===== src/rtl/canvas_pkg.sv =====
// Shared sizes, state encoding and cell coordinate type for the drawing canvas.
package canvas_pkg;

    localparam int unsigned CANVAS_DIM = 32;
    localparam int unsigned CROP_OFF   = 2;
    localparam int unsigned CROP_DIM   = 28;
    localparam int unsigned DUMP_BEATS = CROP_DIM * CROP_DIM;
    localparam int unsigned IDX_W      = 5;
    localparam int unsigned CROP_END   = CROP_OFF + CROP_DIM - 1;

    typedef enum logic [1:0] {
        IDLE  = 2'd0,
        CLEAR = 2'd1,
        DUMP  = 2'd2
    } state_e;

    typedef struct packed {
        logic [IDX_W-1:0] row;
        logic [IDX_W-1:0] col;
    } cell_t;

endpackage


===== src/rtl/canvas_if.sv =====
// Bit-serial crop dump stream between the framebuffer and the DNN input buffer.
interface canvas_if;

    logic iDumpStart;
    logic oDumpValid;
    logic iDumpReady;
    logic oDumpBit;
    logic oDumpLast;

    modport master (
        output iDumpStart,
        output iDumpReady,
        input  oDumpValid,
        input  oDumpBit,
        input  oDumpLast
    );

    modport slave (
        input  iDumpStart,
        input  iDumpReady,
        output oDumpValid,
        output oDumpBit,
        output oDumpLast
    );

endinterface


===== src/rtl/canvas_raster_cnt.sv =====
// Row/column walker over the centred crop window; exposes the following cell
// and whether the current cell is the final one.
module canvas_raster_cnt
    import canvas_pkg::*;
(
    input  logic  clk,
    input  logic  rst_n,
    input  logic  load,
    input  logic  adv,
    output cell_t nxt_c,
    output logic  last_c
);

    cell_t cur;

    // Column wraps back to the crop's first column and bumps the row.
    always_comb begin
        nxt_c = cur;
        if (cur.col == IDX_W'(CROP_END)) begin
            nxt_c.col = IDX_W'(CROP_OFF);
            nxt_c.row = cur.row + IDX_W'(1);
        end else begin
            nxt_c.col = cur.col + IDX_W'(1);
        end
        last_c = (cur.row == IDX_W'(CROP_END)) && (cur.col == IDX_W'(CROP_END));
    end

    always_ff @(posedge clk or negedge rst_n) begin
        if (!rst_n) begin
            cur <= '0;
        end else if (load) begin
            cur <= '{row: IDX_W'(CROP_OFF), col: IDX_W'(CROP_OFF)};
        end else if (adv) begin
            cur <= nxt_c;
        end
    end

endmodule


===== src/rtl/canvas_framebuffer.sv =====
// 32x32 one-bit paint canvas with a registered display read port, a row-per-cycle
// clear, and a valid/ready bit-serial dump of the centred 28x28 crop.
module canvas_framebuffer
    import canvas_pkg::*;
(
    input  logic             clkVga,
    input  logic             iRstN,
    input  logic             iPaintEn,
    input  logic [IDX_W-1:0] iPaintX,
    input  logic [IDX_W-1:0] iPaintY,
    input  logic             iClear,
    input  logic [IDX_W-1:0] iPixX,
    input  logic [IDX_W-1:0] iPixY,
    output logic             oPixBit,
    output logic             oBusy,
    canvas_if.slave          dump
);

    logic [CANVAS_DIM-1:0][CANVAS_DIM-1:0] mem;

    state_e           state, state_d;
    logic [IDX_W-1:0] clr_row, clr_row_d;
    logic             dump_valid, dump_valid_d;
    logic             dump_bit, dump_bit_d;
    logic             dump_last, dump_last_d;
    logic             cnt_load, cnt_adv;
    logic             paint_we, clr_we;
    cell_t            cnt_nxt;
    logic             cnt_last;

    canvas_raster_cnt u_raster (
        .clk    (clkVga),
        .rst_n  (iRstN),
        .load   (cnt_load),
        .adv    (cnt_adv),
        .nxt_c  (cnt_nxt),
        .last_c (cnt_last)
    );

    assign dump.oDumpValid = dump_valid;
    assign dump.oDumpBit   = dump_bit;
    assign dump.oDumpLast  = dump_last;

    // Next-state and dump beat staging; the beat register always holds the cell
    // the counter currently points at.
    always_comb begin
        state_d      = state;
        clr_row_d    = clr_row;
        dump_valid_d = dump_valid;
        dump_bit_d   = dump_bit;
        dump_last_d  = dump_last;
        cnt_load     = 1'b0;
        cnt_adv      = 1'b0;
        paint_we     = 1'b0;
        clr_we       = 1'b0;
        case (state)
            IDLE: begin
                paint_we = iPaintEn;
                if (iClear) begin
                    state_d   = CLEAR;
                    clr_row_d = '0;
                end else if (dump.iDumpStart) begin
                    state_d      = DUMP;
                    cnt_load     = 1'b1;
                    dump_valid_d = 1'b1;
                    dump_bit_d   = mem[IDX_W'(CROP_OFF)][IDX_W'(CROP_OFF)];
                    dump_last_d  = 1'b0;
                end
            end
            CLEAR: begin
                clr_we    = 1'b1;
                clr_row_d = clr_row + IDX_W'(1);
                if (clr_row == IDX_W'(CANVAS_DIM - 1)) begin
                    state_d = IDLE;
                end
            end
            DUMP: begin
                if (dump_valid && dump.iDumpReady) begin
                    if (cnt_last) begin
                        state_d      = IDLE;
                        dump_valid_d = 1'b0;
                        dump_bit_d   = 1'b0;
                        dump_last_d  = 1'b0;
                    end else begin
                        cnt_adv     = 1'b1;
                        dump_bit_d  = mem[cnt_nxt.row][cnt_nxt.col];
                        dump_last_d = (cnt_nxt.row == IDX_W'(CROP_END)) &&
                                      (cnt_nxt.col == IDX_W'(CROP_END));
                    end
                end
            end
            default: state_d = IDLE;
        endcase
    end

    always_ff @(posedge clkVga or negedge iRstN) begin
        if (!iRstN) begin
            state      <= IDLE;
            clr_row    <= '0;
            dump_valid <= 1'b0;
            dump_bit   <= 1'b0;
            dump_last  <= 1'b0;
            oBusy      <= 1'b0;
        end else begin
            state      <= state_d;
            clr_row    <= clr_row_d;
            dump_valid <= dump_valid_d;
            dump_bit   <= dump_bit_d;
            dump_last  <= dump_last_d;
            oBusy      <= (state_d != IDLE);
        end
    end

    always_ff @(posedge clkVga or negedge iRstN) begin
        if (!iRstN) begin
            mem <= '0;
        end else if (clr_we) begin
            mem[clr_row] <= '0;
        end else if (paint_we) begin
            mem[iPaintY][iPaintX] <= 1'b1;
        end
    end

    // Display read sees the pre-write value when painting the same cell.
    always_ff @(posedge clkVga or negedge iRstN) begin
        if (!iRstN) begin
            oPixBit <= 1'b0;
        end else begin
            oPixBit <= mem[iPixY][iPixX];
        end
    end

endmodule


===== src/flat_wrapper.sv =====
// flat-port wrapper written by rule: the top's interface ports become plain ports
module canvas_framebuffer_flat import canvas_pkg::*;
  (clkVga, iRstN, iPaintEn, iPaintX, iPaintY, iClear, iPixX, iPixY, oPixBit, oBusy, dump_iDumpStart, dump_iDumpReady, dump_oDumpValid, dump_oDumpBit, dump_oDumpLast);
  canvas_if dump_i ();
  input  logic clkVga;
  input  logic iRstN;
  input  logic iPaintEn;
  input  logic [IDX_W-1:0] iPaintX;
  input  logic [IDX_W-1:0] iPaintY;
  input  logic iClear;
  input  logic [IDX_W-1:0] iPixX;
  input  logic [IDX_W-1:0] iPixY;
  output logic oPixBit;
  output logic oBusy;
  input wire logic [$bits(dump_i.iDumpStart)-1:0] dump_iDumpStart;
  input wire logic [$bits(dump_i.iDumpReady)-1:0] dump_iDumpReady;
  output wire logic [$bits(dump_i.oDumpValid)-1:0] dump_oDumpValid;
  output wire logic [$bits(dump_i.oDumpBit)-1:0] dump_oDumpBit;
  output wire logic [$bits(dump_i.oDumpLast)-1:0] dump_oDumpLast;
  assign dump_i.iDumpStart = dump_iDumpStart;
  assign dump_i.iDumpReady = dump_iDumpReady;
  assign dump_oDumpValid = dump_i.oDumpValid;
  assign dump_oDumpBit = dump_i.oDumpBit;
  assign dump_oDumpLast = dump_i.oDumpLast;
  canvas_framebuffer u_core (.clkVga(clkVga), .iRstN(iRstN), .iPaintEn(iPaintEn), .iPaintX(iPaintX), .iPaintY(iPaintY), .iClear(iClear), .iPixX(iPixX), .iPixY(iPixY), .oPixBit(oPixBit), .oBusy(oBusy), .dump(dump_i));
endmodule

===== config.mk =====
export PLATFORM = ihp-sg13g2
export DESIGN_NAME = canvas_framebuffer_flat
export DESIGN_NICKNAME = d
export VERILOG_FILES = /design/src/rtl/canvas_pkg.sv /design/src/rtl/canvas_if.sv /design/src/rtl/canvas_raster_cnt.sv /design/src/rtl/canvas_framebuffer.sv /design/src/flat_wrapper.sv
export SDC_FILE = /design/constraint.sdc
export NUM_CORES = 2
export LEC_CHECK = 0
export BUFFER_PORTS_ARGS = -buffer_cell sg13g2_buf_2
export CAP_MARGIN = 5
export CORE_MARGIN = 25
export CORE_UTILIZATION = 47
export DETAILED_ROUTE_END_ITERATION = 8
export PLACE_DENSITY_LB_ADDON = 0.12
export SYNTH_ARGS = -nofsm -noshare
export SYNTH_HDL_FRONTEND = slang
export SYNTH_SLANG_ARGS = --single-unit

===== constraint.sdc =====
create_clock -name clkVga -period 3.9 [get_ports clkVga]
set_input_delay 0.195 -clock clkVga [delete_from_list [all_inputs] [get_ports clkVga]]
set_output_delay 0.195 -clock clkVga [all_outputs]
set_load 0.1 [all_outputs]

* Yosys cells after proc, flatten, opt, wreduce, memory -nomap -nowiden
Index checks and enable logic that the tools add are counted.
** Operators by class
- Multiplexer cells :: 51
- $add $sub $neg :: 3
- Eq/ne operators :: 12
- Reduce and logical (&&, ||, !) cells :: 15
- Order comparisons :: 10
- Bitwise gates (word level) :: 3
** Operators with widths (number)
- 2-to-1 mux 1024 bit :: 2
- AND 1024 bit :: 1
- inverter 1024 bit :: 1
- OR 1024 bit :: 1
- binary-select mux 32 bit (select 5 bit) :: 2
- demux 32 bit (select 5 bit) :: 2
- 2-to-1 mux 32 bit :: 4
- < comparator 5 x 6 -> 1 bit (second input constant) :: 7
- == test 5 bit (second input constant) :: 5
- 2-to-1 mux 1 bit :: 23
- 2-to-1 mux 10 bit :: 2
- adder 5 x 1 -> 5 bit (second input constant) :: 3
- greater-or-equal comparator 5 x 1 -> 1 bit (second input constant) :: 3
- 2-to-1 mux 5 bit :: 3
- binary-select mux 1 bit (select 5 bit) :: 2
- 2-to-1 mux 2 bit :: 5
- one-hot mux 5 bit (2 select lines) :: 1
- nonzero test 2 bit :: 5
- logical AND 1 bit :: 6
- != test 2 bit (second input constant) :: 3
- one-hot mux 1 bit (2 select lines) :: 3
- one-hot mux 2 bit (3 select lines) :: 1
- demux 1 bit (select 5 bit) :: 1
- AND reduction 5 bit :: 1
- 6 further kinds :: 7
** Storage, ports and cells
- Input bits :: 26
- Output and inout bits :: 5
- Word-level logic and storage cells :: 135
- Bits in registers :: 1046

* Longest topological paths before layout
- Word-level depth :: 9
- Gate-level depth with buffers :: 18
- Mapped depth without buffers :: 11

* By module
From an unflattened synthesis, not the netlist that was laid out.
** Second synthesis, totals
- Cells, all modules :: 5211
- Area, all modules :: 106279.3 µm²
** By module, submodules not included
- canvas_framebuffer :: cells an instance 5135, area each 105098.2 µm², times used 1, seq. area each 50752.4 µm²
- canvas_raster_cnt :: cells an instance 76, area each 1181.1 µm², times used 1, seq. area each 489.9 µm²

* Worst setup path before layout
OpenSTA, ideal clock, no wires.
- Path kind :: reg2reg
- Start point :: reg u_core.u_raster.cur[1] (netlist bit)
- End point :: reg u_core.dump_bit, in the netlist u_core.dump.oDumpBit
- Period minus slack after synthesis :: 2.008 ns
- Slack :: 1.892 ns
- Cell stages (with the launch flop) :: 17
- Buffers on the path :: 5
- Required time :: 3.773 ns
- Library setup time :: 0.127 ns
- Data arrival time :: 1.881 ns
- Cells stage by stage :: dfrbpq_1 -> buf_16 -> nand3b_1 -> buf_4 -> o21ai_1 -> buf_8 -> and2_2 -> buf_16 -> buf_16 -> mux2_1 -> a22oi_1 -> and4_1 -> nand3_1 -> a221oi_1 -> and3_1 -> or4_1 -> a22oi_1
** On the way
- Longest elaborated chain between the ends :: 9
- Elaborated cells between the ends (all ways) :: 12
- Classes of those cells :: add/sub: 1; eq/ne: 1; mux: 9; reduce/logical: 1
** RTL lines
- start, declared :: RTL line canvas_raster_cnt.sv:14 : cell_t cur;
- start signal, assigned :: RTL line canvas_raster_cnt.sv:32 : cur <= '{row: IDX_W'(CROP_OFF), col: IDX_W'(CROP_OFF)};
- start signal, assigned :: RTL line canvas_raster_cnt.sv:34 : cur <= nxt_c;
- == test 5 bit :: RTL line canvas_raster_cnt.sv:19, canvas_raster_cnt.sv:25
- 2-to-1 mux 5 bit :: RTL line canvas_raster_cnt.sv:19 : if (cur.col == IDX_W'(CROP_END)) begin
- binary-select mux 32 bit (select 5 bit) :: RTL line canvas_framebuffer.sv:86 : dump_bit_d = mem[cnt_nxt.row][cnt_nxt.col];
- 2-to-1 mux 32 bit (not written as such) :: RTL line canvas_framebuffer.sv:86
- binary-select mux 1 bit (select 5 bit) :: RTL line canvas_framebuffer.sv:86
- 2-to-1 mux 1 bit (not written as such) :: RTL line canvas_framebuffer.sv:86
- 2-to-1 mux 1 bit * :: RTL line canvas_framebuffer.sv:79 : if (cnt_last) begin
- 2-to-1 mux 1 bit * :: RTL line canvas_framebuffer.sv:78 : if (dump_valid && dump.iDumpReady) begin
- one-hot mux 1 bit (2 select lines) * :: RTL line canvas_framebuffer.sv:56 : case (state)
- end signal, assigned :: RTL line canvas_framebuffer.sv:108 : dump_bit <= dump_bit_d;
- end, declared :: RTL line canvas_framebuffer.sv:24 : logic dump_bit, dump_bit_d;
Mark *: on every way between the ends. The rest lies on a longest branch, timed or not. The select of a mux whose other input is x is not followed.
A chain may end at the register's enable or synchronous reset.

* Worst setup path in the final report
- Start point :: reg u_core.u_raster.cur[0] (netlist bit)
- End point :: reg u_core.dump_bit, in the netlist u_core.dump.oDumpBit
The elaborated chain is that of the path after synthesis.

==> run metrics <==
status complete, but fails checks; failing checks max-fanout violations; Crit path max-delay family simple AND/OR/NAND/NOR gates; Buffers on Ports 30; CTS resizes 0; max-fanout violation count 1; leak pwr 7770 nW; worst-path maximum fanout 8; Reg power frac between 50% and 60%; ranking of synthesized cells by area dfrbpq_1 47%, mux4_1 13%, o21ai_1 11%, nand2_1 8.5%, mux2_1 3.8%; DP Wirelength roughly 300000 um; routability cong. 0.646; CP required 4.20 ns; Final Total Pwr ~25 mW; share of cells above drive strength 1 5.55%; Int Power 20.6 mW; Setup WS post-layout 0.157 ns; vias in the first global route 51.6k; unrepaired setup endpoints after global routing false; Max stage delay on crit path approximately 0.57 ns; largest net degree at the start of global routing 17; Ys Warns 1; fin nets 6472; minimum clock period 3.74 ns; drt wl/cell 60.2 um; vias post-DR 54.7k; Pwr per Cell Area 212 mW/mm^2; Initial DRC Count 5969; slowest CP cell nand4_1; element type at the critical path start flop; ANT nets after route 0; Die Area between 0.2 and 0.3 mm^2; Max transition margin about half; Hold WS 0.132 ns; worst-path cell chain nor2b_2 > nand4_1 > nand2_1 > buf_1 > buf_1 > nand2_1 > nand4_1 > nand4_1 > and4_1 > nor3_2 > a221oi_1 > or4_1 > a22oi_1; sw frac between 10% and 20%; syn nets 5994; detailed-route vias per instance between 8 and 9; most frequent CP cell nand4_1; Max clock buf depth 4; DR DRC count 0; I/O Pins 31; TritonCTS buffer count 180; final wirelength 388000 um; Post-Syn Area per Cell 18.1 um^2; Synth area leader dfrbpq_1; Tot GR Track Use 17.2%; # H-tree levels 5; Max Freq 267 MHz; skew final 0.0137 ns; worst slew pin tran around 1.3 ns; clock slew at reported path FFs 0.03 ns; post-route setup TNS 0 ns; DR pass1 iterations 5; synthesis-to-finish area growth 7.94%; # setup viols final 0; Top FF cell, synth dfrbpq_1; Yosys top cell area share 47.3%; worst vdd ir 19100 uV; Root Buffer buf_16; worst hold path class in2reg; Comb pwr share 3.9%; Buffers & Inverters on Critical Path 2; clock power share 42.3%; GRT overflow 0; endpoints failing hold 0; Die X 530 um; die height roughly 530 um; Seq/Total Area, Yosys ~47%; max-cap viol count 0; clk sink count 1046; TritonCTS clock tree done; initial core utilization 47.5%; global-route wire length before repair 517000 um; fill cell count 12.7k; initial antenna violation count 3; fin. max-slew vios 0; row cnt 126; Netlist cell types 37; core area 0.228 mm^2; fin crit share 96.0%; post-synthesis register bit count 1046; Critical Path End Type flop; P_sw ~4.2 mW; Post-Synthesis Cells 5968; Place WS a little under 0.3 ns; tapcell count 0; worst skew pair latency 0.43 ns; Crit Path Category reg2reg; Worst EP arrival between 4 and 5 ns; Commonest cells post-synth 1271 x o21ai_1, 1261 x nand2_1, 1046 x dfrbpq_1, 479 x buf_1, 380 x mux4_1; Synth Cell Area between 0.1 and 0.15 mm^2; count leader, synth o21ai_1
path summary, 6_finish.rpt:
path                                   endpoint  depth (start not counted)                   start  slack [ns]
setup / recovery           u_core.dump.oDumpBit                         13  u_core.u_raster.cur[0]        0.16
hold / removal                   u_core.mem[76]                          4              iPaintY[0]        0.13
setup reg to reg           u_core.dump.oDumpBit                         13  u_core.u_raster.cur[0]        0.16
hold reg to reg                 u_core.mem[798]                          2         u_core.mem[798]        0.28
max in group asynchronous       u_core.mem[452]                          6                   iRstN        2.38
min in group asynchronous       u_core.mem[797]                          2                   iRstN        0.34
cells by family after synthesis:
family	share of synthesized area (%)
AO/OA/AOI/OAI	14.2
XOR/XNOR	0.0939
buffers and inverters	7.49
flip-flops	47.3
multiplexers	17.2
AND/OR/NAND/NOR	13.7
routing by layer:
metal | global-route usage, % | up-vias | wire length (um)
Metal5 | 0.687 | - | 5790
Metal1 | - | 23300 | -
Metal3 | 29.8 | 3558 | 184000
Metal2 | 37.4 | 27600 | 163000
Metal4 | 1.80 | 243 | 35000
layout make-up:
| class | instances | area, um^2 | area share, % |
|---|---|---|---|
| Antenna cell | 3 | 16.3 | 0.0140 |
| Clock buffer | 183 | 8300 | 7.10 |
| Clock inverter | 1 | 7.26 | 0.00621 |
| Inverter | 76 | 414 | 0.354 |
| Multi-Input combinational cell | 4102 | 48900 | 41.9 |
| Sequential cell | 1046 | 51200 | 43.9 |
| Timing Repair Buffer | 1040 | 7970 | 6.82 |
worst min-delay path: cells and delay by family:
kind                   cells  cell delay (ns)
and+or+nand+nor            2             0.18
AOI/OAI and AO/OA          1             0.08
buffers and inverters      1             0.06
per-stage QoR:
| step | area [um^2] | utilization [%] | std cells |
|---|---|---|---|
| after floorplan | 108000 | - | 5968 |
| after global placement | 108000 | 47.6 | 6262 |
| after detailed placement | 108000 | 47.6 | 6262 |
| after CTS | 117000 | 51.2 | 6448 |
| after global routing | 117000 | 51.2 | 6451 |
| final | 117000 | 51.2 | 6451 |
power groups by stage:
stage	logic (mW)	registers, mW	clock network (mW)
finish	0.960	13.3	10.5
global route	0.981	13.3	10.7
CTS	0.937	13.3	10.3
detailed placement	0.933	13.4	0
global placement	0.929	13.4	0
floorplan	0.529	13.4	0
cell usage in the layout, fill, tap and decap left out, types with 55 or more instances in the layout:
cell type / n
a21oi_1: 123
a221oi_1: 72
a22oi_1: 125
and2_1: 60
buf_1: 882
buf_16: 183
buf_2: 138
dfrbpq_1: 1046
inv_1: 76
mux2_1: 227
mux4_1: 380
nand2_1: 1261
nand2b_1: 75
nand3_1: 73
nand4_1: 55
nor2_1: 143
o21ai_1: 1271
what timing repair did:
action,CTS,global route
setup buffers,0,0
hold buffers,2,0
endpoints found under the hold margin,2,0
registers in the layout (all words and copies together), names as in the netlist:
name / count
u_core.mem: 1024
u_core.u_raster.cur: 10
u_core.clr_row: 5
u_core.state: 2
u_core.dump.oDumpBit: 1
u_core.dump.oDumpLast: 1
u_core.dump.oDumpValid: 1
u_core.oBusy: 1
u_core.oPixBit: 1
Note: power is estimated with default switching activity, not from simulation.
